`src/rtl/pipe_ctrl_pkg.sv`:
```
// Shared constants for the pipeline hazard/interrupt controller.
//   REG_W            : GPR index width
//   *_DEF            : default MDU occupancy and counter width
//   ST_*             : interrupt sequencer state encoding
package pipe_ctrl_pkg;
    localparam int REG_W           = 5;
    localparam int MULT_CYCLES_DEF = 5;
    localparam int DIV_CYCLES_DEF  = 10;
    localparam int CNT_W_DEF       = 4;

    localparam logic [1:0] ST_IDLE   = 2'd0;
    localparam logic [1:0] ST_DRAIN  = 2'd1;
    localparam logic [1:0] ST_INJECT = 2'd2;
endpackage

```
`src/rtl/mdu_busy_counter.sv`:
```
// Tracks how long the multi-cycle MULT/DIV unit still owns HI/LO.
// Ports:
//   clk    in  rising-edge clock
//   reset  in  synchronous, active-high; clears the counter
//   start  in  MULT/DIV issuing this cycle
//   is_div in  qualifies start: 1 = divide
//   busy   out counter non-zero
module mdu_busy_counter #(
    parameter int MULT_CYCLES = 5,
    parameter int DIV_CYCLES  = 10,
    parameter int CNT_W       = 4
) (
    input  logic clk,
    input  logic reset,
    input  logic start,
    input  logic is_div,
    output logic busy
);
    logic [CNT_W-1:0] count_q;
    logic [CNT_W-1:0] count_d;

    // A start while busy is dropped: the hazard logic holds any issuer
    // back until the count reaches zero, so it never happens in practice.
    always_comb begin
        count_d = count_q;
        if (count_q == '0) begin
            if (start) begin
                count_d = is_div ? CNT_W'(DIV_CYCLES) : CNT_W'(MULT_CYCLES);
            end
        end else begin
            count_d = count_q - 1'b1;
        end
    end

    always_ff @(posedge clk) begin
        if (reset) begin
            count_q <= '0;
        end else begin
            count_q <= count_d;
        end
    end

    assign busy = (count_q != '0);
endmodule

```
`src/rtl/pipe_hazard_ctrl.sv`:
```
// Stall/flush/interrupt sequencer for the 5-stage pipeline.
// Detects load-use and MDU hazards, and injects a pending interrupt at a
// clean boundary via a 3-state FSM (IDLE/DRAIN/INJECT).
// Ports:
//   clk, reset                 clock; synchronous active-high reset
//   rs_d, rt_d                 D-stage source registers
//   reg_write_e, mem_to_reg_e  E-stage writes GPR / is a load
//   write_reg_e                E-stage destination register
//   mdu_start_e, mdu_is_div_e  MULT/DIV issuing in E, divide qualifier
//   mdu_use_d                  D instruction touches HI/LO or the MDU
//   branch_taken_d             D-stage branch/jump taken
//   irq_pending, exl           CP0 interrupt request and EXL
//   stall_f, stall_d, flush_e  pipeline stall/flush controls
//   cancel_f, irq_req_f        IF/ID CancelF and InterruptRequest
//   pc_sel_exc, exl_set        exception vector select, EPC/EXL pulse
//   mdu_busy                   MDU owns HI/LO
//   dbg_state_o                FSM state for observation
module pipe_hazard_ctrl
    import pipe_ctrl_pkg::*;
#(
    parameter int MULT_CYCLES = MULT_CYCLES_DEF,
    parameter int DIV_CYCLES  = DIV_CYCLES_DEF,
    parameter int CNT_W       = CNT_W_DEF
) (
    input  logic             clk,
    input  logic             reset,
    input  logic [REG_W-1:0] rs_d,
    input  logic [REG_W-1:0] rt_d,
    input  logic             reg_write_e,
    input  logic             mem_to_reg_e,
    input  logic [REG_W-1:0] write_reg_e,
    input  logic             mdu_start_e,
    input  logic             mdu_is_div_e,
    input  logic             mdu_use_d,
    input  logic             branch_taken_d,
    input  logic             irq_pending,
    input  logic             exl,
    output logic             stall_f,
    output logic             stall_d,
    output logic             flush_e,
    output logic             cancel_f,
    output logic             irq_req_f,
    output logic             pc_sel_exc,
    output logic             exl_set,
    output logic             mdu_busy,
    output logic [1:0]       dbg_state_o
);
    logic [1:0] state_q;
    logic [1:0] state_d;
    logic       busy_raw;
    logic       load_use;
    logic       mdu_stall;
    logic       stall_raw;
    logic       inject;

    mdu_busy_counter #(
        .MULT_CYCLES (MULT_CYCLES),
        .DIV_CYCLES  (DIV_CYCLES),
        .CNT_W       (CNT_W)
    ) u_busy (
        .clk    (clk),
        .reset  (reset),
        .start  (mdu_start_e),
        .is_div (mdu_is_div_e),
        .busy   (busy_raw)
    );

    assign inject    = (state_q == ST_INJECT);
    assign load_use  = mem_to_reg_e & reg_write_e & (write_reg_e != '0) &
                       ((write_reg_e == rs_d) | (write_reg_e == rt_d));
    assign mdu_stall = mdu_use_d & (busy_raw | mdu_start_e);
    // The interrupt slot replaces the D instruction, so no stall then.
    assign stall_raw = (load_use | mdu_stall) & ~inject;

    always_comb begin
        state_d = ST_IDLE;
        case (state_q)
            ST_IDLE: begin
                if (irq_pending & ~exl) begin
                    state_d = (~stall_raw & ~busy_raw) ? ST_INJECT : ST_DRAIN;
                end
            end
            ST_DRAIN: begin
                // Withdrawal takes priority over a boundary becoming free.
                if (~irq_pending | exl) begin
                    state_d = ST_IDLE;
                end else if (~stall_raw & ~busy_raw) begin
                    state_d = ST_INJECT;
                end else begin
                    state_d = ST_DRAIN;
                end
            end
            default: state_d = ST_IDLE;
        endcase
    end

    always_ff @(posedge clk) begin
        if (reset) begin
            state_q <= ST_IDLE;
        end else begin
            state_q <= state_d;
        end
    end

    // Outputs are forced low for the whole reset cycle, whatever state held.
    assign stall_f     = ~reset & stall_raw;
    assign stall_d     = ~reset & stall_raw;
    assign flush_e     = ~reset & (stall_raw | inject);
    assign cancel_f    = ~reset & branch_taken_d & ~stall_raw & ~inject;
    assign irq_req_f   = ~reset & inject;
    assign pc_sel_exc  = ~reset & inject;
    assign exl_set     = ~reset & inject;
    assign mdu_busy    = ~reset & busy_raw;
    assign dbg_state_o = reset ? ST_IDLE : state_q;
endmodule

```
`config.mk`:
```
export PLATFORM = ihp-sg13g2
export DESIGN_NAME = pipe_hazard_ctrl
export DESIGN_NICKNAME = d
export VERILOG_FILES = /design/src/rtl/pipe_ctrl_pkg.sv /design/src/rtl/mdu_busy_counter.sv /design/src/rtl/pipe_hazard_ctrl.sv
export SDC_FILE = /design/constraint.sdc
export NUM_CORES = 1
export LEC_CHECK = 0
export BUFFER_PORTS_ARGS = -buffer_cell sg13g2_buf_2
export CORE_AREA = 18 18 81 84
export DETAILED_ROUTE_END_ITERATION = 12
export DIE_AREA = 0 0 99 102
export PLACE_DENSITY_LB_ADDON = 0.3
export REMOVE_ABC_BUFFERS = 1
export SETUP_SLACK_MARGIN = 0.4
export SKIP_CTS_REPAIR_TIMING = 1
export SLEW_MARGIN = 20
export SYNTH_ARGS = -nofsm -noshare
export SYNTH_HDL_FRONTEND = slang
export SYNTH_HIERARCHICAL = 1
export SYNTH_SLANG_ARGS = --single-unit
```
`constraint.sdc`:
```
create_clock -name clk -period 1.6 [get_ports clk]
set_input_delay 0.08 -clock clk [delete_from_list [all_inputs] [get_ports clk]]
set_output_delay 0.08 -clock clk [all_outputs]
set_load 0.05 [all_outputs]
```
==> results.yml, run 1 <==
cts:
  clock-sinks: 6
  clk_pin_slew_ps: 40
  clockRootBuffer: "buf_2"
  cts_buffers: 3
  clk_latency_ps: 140
  cts_max_level: 1
  cts_tree: "built"
  clk_path_buf_depth: 2
synth:
  synth.area.top_cells: "dfrbpq_1 32%, xor2_1 16%, nor3_2 5.4%, a21oi_1 5.0%, o21ai_1 5.0%"
  syn_inst: 68
  synth_compound_area_frac: 0.1422
  yosysSeqAreaShare: 0.3247
  synth_top_area_frac: 0.3247
  avgSynthCellArea_um2: 13.31
  synth.area.mux_share: 0
  syn_area_um2: 905.4
  synth_cell_types: 22
  synth_area_leader_cell: "dfrbpq_1"
  ys_seq_elements: 6
  synth_xor_area_frac: 0.1603
  yosys_warnings: 4
  synthSimpleGateAreaFrac: 0.2826
  synth_comb_area_leader: "simple AND/OR/NAND/NOR gates"
drt:
  drt_iter0_markers: 47
  dr.pass1.iters: 4
  drc: 0
  wl_metal4_um: 14
  wl_metal2_mm: 1.370
  wl_per_cell_um: 22.06
  vias_per_cell: 4.927
  num_vias: 542
  metal3_length_mm: 1.042
  drt-total-wl_mm: 2.427
  ant_nets: 0
  highest_layer: "Metal4"
final_layout:
  drive_gt1_frac: 0.4182
  register_area_um2: 299.4
  mostFrequentLayoutCell: "buf_2"
  antenna_cells: 0
  layout.nets: 137
  multi_input_area_um2: 529.8
  fillers: 292
  final_cell_mix: "33 x buf_2, 10 x xor2_1, 7 x inv_1, 6 x tiehi"
  syn2layout_area_growth_pct: 45.09
  final_area_um2: 1314
place:
  dp_hpwl_mm: 2.084
  dp_slack_ps: 492.9
  gp_congestion: 0.5888
  portBuffers: 34
  place_area_um2: 1228
status:
  status: "finished, final reports clean"
sta:
  period_needed_ps: 1177
  layout_setup_ws_ps: 423.2
  finalSetupViolCount: 0
  drv_fanout: 0
  slew_headroom: 0.9089
  fin_crit_sh: 0.7355
  hold_violations: 0
  whs_ps: 119.5
  worst_slew_pin_slew_ps: 228.5
  maxSlewViolCount: 0
  rsz0062_at_grt: "yes"
  max_freq_mhz: 849.8
  finClkSkew_ps: 3.606
global_route:
  antenna_found_initial: 0
  grt_overflow: 0
  grt_pass1_wl_mm: 3.672
  grt_pass1_vias: 557
  grt_usage: 0.03452
  grt_start_max_net_pins: 7
critical_path:
  critPathKind: "reg2out"
  start_kind: "register"
  startpoint: "u_busy/count_q[1]$_SDFFE_PP0P_"
  required_ps: 1520
  r2r_start: "u_busy/count_q[1]$_SDFFE_PP0P_"
  regToRegSetupSlack_ps: 570
  rr_endpoint: "state_q[1]$_SDFF_PP0_"
  cp_max_fo: 5
  cp-end-kind: "output port"
  arrival_ps: 1100
  r2r_cells: 7
die:
  taps: 0
  rows: 17
  dieArea_um2: 10100
  die_width_um: 99
  coreArea_um2: 4010
  start_util: 0.2258
  pin_count: 35
  die_y_um: 102
worst_hold_path:
  min_from: "irq_pending"
  hold_path.class: "in2reg"
  holdPathStages: 3
  hold_path_end: "state_q[0]$_SDFF_PP0_"
power:
  peakVddDrop_uv: 3466
  leakagePower_nw: 171.2
  power.total_w: 0.0004849
  power_density_nw_per_um2: 369.1
flow_run:
  cap_violations: 0
cell usage after synthesis:
master and count:
or3_2 1, nand2_1 3, xor2_1 10, o21ai_1 5, a221oi_1 1, a21o_1 1
inv_2 1, buf_1 3, nor3_1 4, and2_1 2, tiehi 2, nor3_2 3
nand4_1 2, nor2_2 1, inv_1 7, nand2b_1 1, a21oi_1 5, nor4_1 1
a22oi_1 1, nor2b_1 3, nor2_1 5, dfrbpq_1 6
how the worst max path moves through the flow:
stage / end / slack (ps) / cells past startpoint
floorplan: flush_e / -550 / 3
global placement: flush_e / 530 / 7
detailed placement: flush_e / 490 / 7
CTS: flush_e / 330 / 7
global route: flush_e / 330 / 7
finish: flush_e / 420 / 7
registers in the layout (all words and copies together) (netlist names):
name,count
u_busy/count_q,4
state_q,2
metal layers:
metal / up-vias / track usage
Metal5: - / 0
Metal4: 0 / 0
Metal3: 7 / 0.05463
Metal2: 228 / 0.08651
Metal1: 307 / -
kinds of logic after synthesis:
kind of cell,after synthesis
simple gates,26
flops,6
buf+inv,11
xor+xnor,10
compound gates,13
other cells,2
power breakdown:
| group | internal, W | total [W] | switching, W |
|---|---|---|---|
| clock | 0.0000368 | 0.0000696 | 0.0000327 |
| combinational | 0.0000816 | 0.000176 | 0.0000945 |
| sequential | 0.000228 | 0.000239 | 0.0000107 |
| total | 0.000347 | 0.000485 | 0.000138 |
final cells by class:
class	count	share of cell area
timing repair buffer	38	0.2804
tie	6	0.03315
clock buffer	3	0.02072
multi-input combinational	49	0.4033
inverter	8	0.03453
sequential	6	0.2279
worst max-delay path, cell delays in order, from the launching register on:
cell      delay, ps
dfrbpq_2        200
nor3_2          120
and2_1          130
inv_2            50
o21ai_1          90
o21ai_1         110
a21o_1          150
buf_8            90
through the flow:
| step | utilization | cells | TNS, ps |
|---|---|---|---|
| final | 0.3276 | 110 | 0 |
| after floorplan | - | 69 | -824.6 |
| after global routing | 0.3276 | 110 | 0 |
| after global placement | 0.3063 | 104 | 0 |
| after CTS | 0.3131 | 107 | 0 |
| after detailed placement | 0.3063 | 104 | 0 |
Note: power is estimated with default switching activity, not from simulation.
==> inputs of run 2 (changes only) <==
--- a/config.mk
+++ b/config.mk
@@ -5,6 +5,7 @@
 export SDC_FILE = /design/constraint.sdc
 export NUM_CORES = 1
 export LEC_CHECK = 0
+export ABC_AREA = 1
 export BUFFER_PORTS_ARGS = -buffer_cell sg13g2_buf_2
 export CORE_AREA = 18 18 81 84
 export DETAILED_ROUTE_END_ITERATION = 12
==> constraint.sdc (replaced) <==
create_clock -name clk -period 1.1 [get_ports clk]
set_input_delay 0.055 -clock clk [delete_from_list [all_inputs] [get_ports clk]]
set_output_delay 0.055 -clock clk [all_outputs]
set_load 0.05 [all_outputs]
==> run 2 against run 1 <==
Net effect:
- the run now ends with negative setup slack unresolved
- worst hold slack worse by 24 ps
- utilization grew 6.5 points
- combinational power increased to 3.6 times the previous value
- area after synthesis increased by 3.2%
- final cell count is 14% higher
- global-route usage is essentially flat
- die area is the same
- sequential share of layout area decreased by 3.8 points
- critical path depth down 1
- setup slack lost 440 ps
- clock-buffer cell count did not move
==> results.yml, run 2 <==
status:
  status: "finished with violations"
  violations: "negative setup slack"
critical_path:
  critPathMaxStageDelay_ps: 190
  critPathKind: "reg2out"
  startpoint: "u_busy/count_q[0]$_SDFFE_PP0P_"
  cp_num_buf_inv: 1
  start_kind: "register"
  cp-end-kind: "output port"
  slowest_stage: "dfrbpq_2"
  path_cells: "nor2_2 -> nand3_1 -> o21ai_1 -> nand3_1 -> nor3_2 -> buf_8"
  cpMostUsedCell: "nand3_1"
  required_ps: 1040
  r2r_start: "u_busy/count_q[0]$_SDFFE_PP0P_"
  crit_family: "simple AND/OR/NAND/NOR gates"
  cp_max_fo: 3
  arrival_ps: 1060
global_route:
  grt_start_max_net_pins: 9
  grt_pass1_vias: 616
  grt_pass1_wl_mm: 3.672
  grt_overflow: 0
  antenna_found_initial: 0
  grt_usage: 0.03431
synth:
  yosys_warnings: 4
  synth_common_cells: "16 x nor2_1, 11 x inv_1, 10 x nand2_1, 7 x xnor2_1, 6 x dfrbpq_1"
  synth_cell_types: 17
  ys_seq_elements: 6
  yosysMostFrequentCell: "nor2_1"
  yosysSeqAreaShare: 0.3146
  synth_top_area_frac: 0.3146
  syn_inst: 79
  synth_area_leader_cell: "dfrbpq_1"
  synth.area.top_cells: "dfrbpq_1 31%, nor2_1 12%, xnor2_1 11%, nand2_1 7.8%, inv_1 6.4%"
  synth_ff_type: "dfrbpq_1"
  avgSynthCellArea_um2: 11.83
  syn_area_um2: 934.4
sta:
  max_freq_mhz: 897.2
  hold_violations: 0
  rsz0062_at_grt: "yes"
  finalSetupViolCount: 1
  layout_setup_ws_ps: -14.64
  whs_ps: 95.08
  slew_headroom: 0.9361
  period_needed_ps: 1115
  fin_crit_sh: 1.013
  finClkSkew_ps: 0.7723
  worst_slew_pin_slew_ps: 160.1
  drv_fanout: 0
  maxSlewViolCount: 0
final_layout:
  drive_gt1_frac: 0.5200
  layout.nets: 152
  largest_reg_flops: 4
  syn2layout_area_growth_pct: 68.35
  reg.largest.list: "u_busy/count_q x4, state_q x2"
  antenna_cells: 0
  final_cell_mix: "30 x buf_2, 11 x nor2_1, 11 x buf_8"
  fin_cells: 125
  mostFrequentLayoutCell: "buf_2"
  top_register: "u_busy/count_q"
power:
  peakVddDrop_uv: 4580
  power.total_w: 0.001147
  power_density_nw_per_um2: 729.0
  leakagePower_nw: 163.1
place:
  gp_congestion: 0.5481
  dp_hpwl_mm: 2.008
  place_inst: 116
  portBuffers: 34
cts:
  clockRootBuffer: "buf_2"
  clk_path_buf_depth: 2
  clock-sinks: 6
  cts_max_level: 1
  cts_buffers: 3
  clk_latency_ps: 150
  cts_tree: "built"
  clk_pin_slew_ps: 40
die:
  die_y_um: 102
  pin_count: 35
  start_util: 0.2330
  taps: 0
  dieArea_um2: 10100
  coreArea_um2: 4010
  die_width_um: 99
  rows: 17
drt:
  vias_per_cell: 4.848
  drc: 0
  drt_iter0_markers: 53
  wl_per_cell_um: 20.39
  drt-total-wl_mm: 2.549
  ant_nets: 0
  num_vias: 606
  dr.pass1.iters: 4
flow_run:
  cap_violations: 0
worst_hold_path:
  hold_path.class: "in2reg"
  min_from: "irq_pending"
-- run 2: cell types whose count changed after synthesis, sizes merged, moves of 2 or more --
cell and change:
nor2 +11, nor2b -3, xor2 -6, nand3 +2
inv +3, xnor2 +7, nor3 -2, nand2 +10
o21ai -2
-- run 2: through the flow --
stage	TNS (ps)	setup WS, ps	utilization	cell area, um^2
floorplan	-778.1	-149.3	-	941.7
global placement	0	124.3	0.3154	1265
detailed placement	0	100.3	0.3154	1265
CTS	-106.8	-79.29	0.3222	1292
global route	-260.4	-92.38	0.3923	1573
finish	-14.64	-14.64	0.3923	1573
-- run 2: path summary, 6_finish.rpt --
kind | end | cells after the start | slack [ps]
worst max register to register | state_q[1]$_SDFF_PP0_ | 9 | 110
worst min register to register | u_busy/count_q[0]$_SDFFE_PP0P_ | 1 | 270
worst min-delay path | state_q[0]$_SDFF_PP0_ | 3 | 100
worst max-delay path | cancel_f | 6 | -10
-- run 2: logic make-up (layout without fill, tap and decap cells) --
kind of cell | after synthesis | count (layout) | synth area share
flops | 6 | 6 | 0.3146
xor+xnor | 11 | 11 | 0.1709
buf+inv | 14 | 56 | 0.08738
simple gates | 39 | 39 | 0.3379
other cells | 2 | 6 | 0.01553
compound gates | 7 | 7 | 0.07379
-- run 2: routing by layer --
metal / wire length [um] / track usage
Metal3: 1145 / 0.05648
Metal5: 0 / 0
Metal4: 136 / 0.0004701
Metal2: 1268 / 0.08275
-- run 2: final cells by class --
class	instances	area, um^2
Inverter	11	70.76
Multi-Input combinational cell	57	598.8
Timing Repair Buffer	42	533.4
Tie cell	6	43.55
Clock buffer	3	27.22
Fill cell	272	2437
Sequential cell	6	299.4
-- run 2: tightest hold or removal path, stage by stage --
cell,delay (ps)
buf_2,60
nand4_1,70
a21oi_2,30
-- run 2: report_power, final --
part / switching, W / internal (W) / total (W)
Clock: 0.0000507 / 0.0000536 / 0.000104
Combinational: 0.000326 / 0.000314 / 0.000640
Sequential: 0.0000223 / 0.000380 / 0.000403
Total: 0.000399 / 0.000748 / 0.00115
==> inputs of run 3 (changes only) <==
--- a/config.mk
+++ b/config.mk
@@ -8,6 +8,7 @@
 export ABC_AREA = 1
 export BUFFER_PORTS_ARGS = -buffer_cell sg13g2_buf_2
 export CORE_AREA = 18 18 81 84
+export CTS_BUF_LIST = sg13g2_buf_4 sg13g2_buf_8 sg13g2_buf_16
 export DETAILED_ROUTE_END_ITERATION = 12
 export DIE_AREA = 0 0 99 102
 export PLACE_DENSITY_LB_ADDON = 0.3
==> run 3 against run 2 <==
Net effect:
- the run still ends with negative setup slack unresolved
- fmax decreased by 0.97%
- worst hold slack got worse by 11 ps
- sequential cell count unchanged
- first-iteration DRC count down 57%
- register-to-register slack about the same
- wire length rose by 0.90%
- die area did not move
- critical path type unchanged
- largest power group unchanged
==> results.yml, run 3 (same netlist as run 2, synthesis figures left out) <==
status:
  status: "finished with violations"
  violations: "negative setup slack"
die:
  pin_count: 35
  die_width_um: 99
  coreArea_um2: 4010
  dieArea_um2: 10100
  start_util: 0.2330
  rows: 17
  taps: 0
  die_y_um: 102
critical_path:
  startpoint: "u_busy/count_q[0]$_SDFFE_PP0P_"
  cp_max_fo: 3
  rr_endpoint: "state_q[1]$_SDFF_PP0_"
  regToRegSetupSlack_ps: 110
  start_kind: "register"
  r2r_start: "u_busy/count_q[0]$_SDFFE_PP0P_"
  cp-endpoint: "cancel_f"
  required_ps: 1040
  cp-end-kind: "output port"
  critPathKind: "reg2out"
  arrival_ps: 1070
  r2r_cells: 9
flow_run:
  cap_violations: 0
sta:
  worst_slew_pin_slew_ps: 161.1
  fin_crit_sh: 1.023
  whs_ps: 83.97
  finClkSkew_ps: 0.5074
  maxSlewViolCount: 0
  slew_headroom: 0.9358
  period_needed_ps: 1126
  rsz0062_at_grt: "yes"
  layout_setup_ws_ps: -25.57
  drv_fanout: 0
  finalSetupViolCount: 1
  hold_violations: 0
  max_freq_mhz: 888.4
drt:
  dr.pass1.iters: 4
  vias_per_cell: 4.776
  wl_per_cell_um: 20.58
  drc: 0
  num_vias: 597
  ant_nets: 0
  drt-total-wl_mm: 2.572
  drt_iter0_markers: 23
place:
  portBuffers: 34
  dp_hpwl_mm: 2.008
  gp_congestion: 0.5481
  place_inst: 116
cts:
  cts_buffers: 3
  cts_tree: "built"
  clk_latency_ps: 160
  clock-sinks: 6
  clk_path_buf_depth: 2
  clockRootBuffer: "buf_4"
  clk_pin_slew_ps: 30
  cts_max_level: 1
power:
  switching_power_w: 0.0004021
  peakVddDrop_uv: 4589
  pwr-share-comb: 0.535
  internal_power_w: 0.0007944
  clock_power_share: 0.127
  leakagePower_nw: 162.7
  power_density_nw_per_um2: 752.9
  seqPwrFrac: 0.337
  p_sw_frac: 0.3360
worst_hold_path:
  hold_path.class: "in2reg"
  min_from: "irq_pending"
  holdPathStages: 3
final_layout:
  fin_util: 0.3964
  final_cell_mix: "27 x buf_2, 11 x nor2_1, 11 x buf_8"
  reg.largest.list: "u_busy/count_q x4, state_q x2"
  fin_cells: 125
  largest_reg_flops: 4
  top_register: "u_busy/count_q"
  drive_gt1_frac: 0.5200
  mostFrequentLayoutCell: "buf_2"
  antenna_cells: 0
  syn2layout_area_growth_pct: 70.10
  layout.nets: 152
global_route:
  antenna_found_initial: 0
  grt_overflow: 0
  grt_usage: 0.03431
  grt_start_max_net_pins: 9
  grt_pass1_vias: 616
  grt_pass1_wl_mm: 3.672
-- run 3: worst min path at each step --
stage                                          end  slack, ps
finish                       state_q[0]$_SDFF_PP0_         80
floorplan           u_busy/count_q[0]$_SDFFE_PP0P_        110
detailed placement           state_q[0]$_SDFF_PP0_        250
global placement             state_q[0]$_SDFF_PP0_        240
global route                 state_q[0]$_SDFF_PP0_         80
CTS                          state_q[0]$_SDFF_PP0_         80
-- run 3: worst max-delay path, cell delays in order, from the launching register on --
cell	delay [ps]
dfrbpq_2	190
nor2_2	70
nand3_1	120
o21ai_1	140
nand3_1	140
nor3_2	140
buf_8	120
-- run 3: layer usage --
layer,track usage,vias up,wire length [um]
Metal5,0,-,0
Metal4,0.0004701,0,113
Metal3,0.05648,16,1138
Metal2,0.08275,250,1320
Metal1,-,331,-
-- run 3: through the flow --
stage,setup TNS (ps),worst slack [ps],area (um^2),power (W)
detailed placement,0,100.3,1265,0.0007837
CTS,-122.3,-87.06,1308,0.0009421
floorplan,-778.1,-149.3,941.7,0.0006587
finish,-25.57,-25.57,1589,0.001197
global placement,0,124.3,1265,0.0007743
global route,-346.3,-114.1,1589,0.001279
-- run 3: final cells by class --
cell class | instances | area (um^2)
Multi-Input combinational cell | 57 | 598.8
Clock buffer | 3 | 43.55
Tie cell | 6 | 43.55
Sequential cell | 6 | 299.4
Timing Repair Buffer | 42 | 533.4
Fill cell | 270 | 2420
Inverter | 11 | 70.76
-- run 3: power groups by stage --
stage,Combinational [W],Clock (W),Sequential [W]
2_1_floorplan,0.000262,0,0.000396
3_3_place_gp,0.000375,0,0.000399
3_5_place_dp,0.000383,0,0.000401
4_1_cts,0.000385,0.000159,0.000398
5_1_grt,0.000701,0.000169,0.000408
6_report,0.000641,0.000152,0.000404
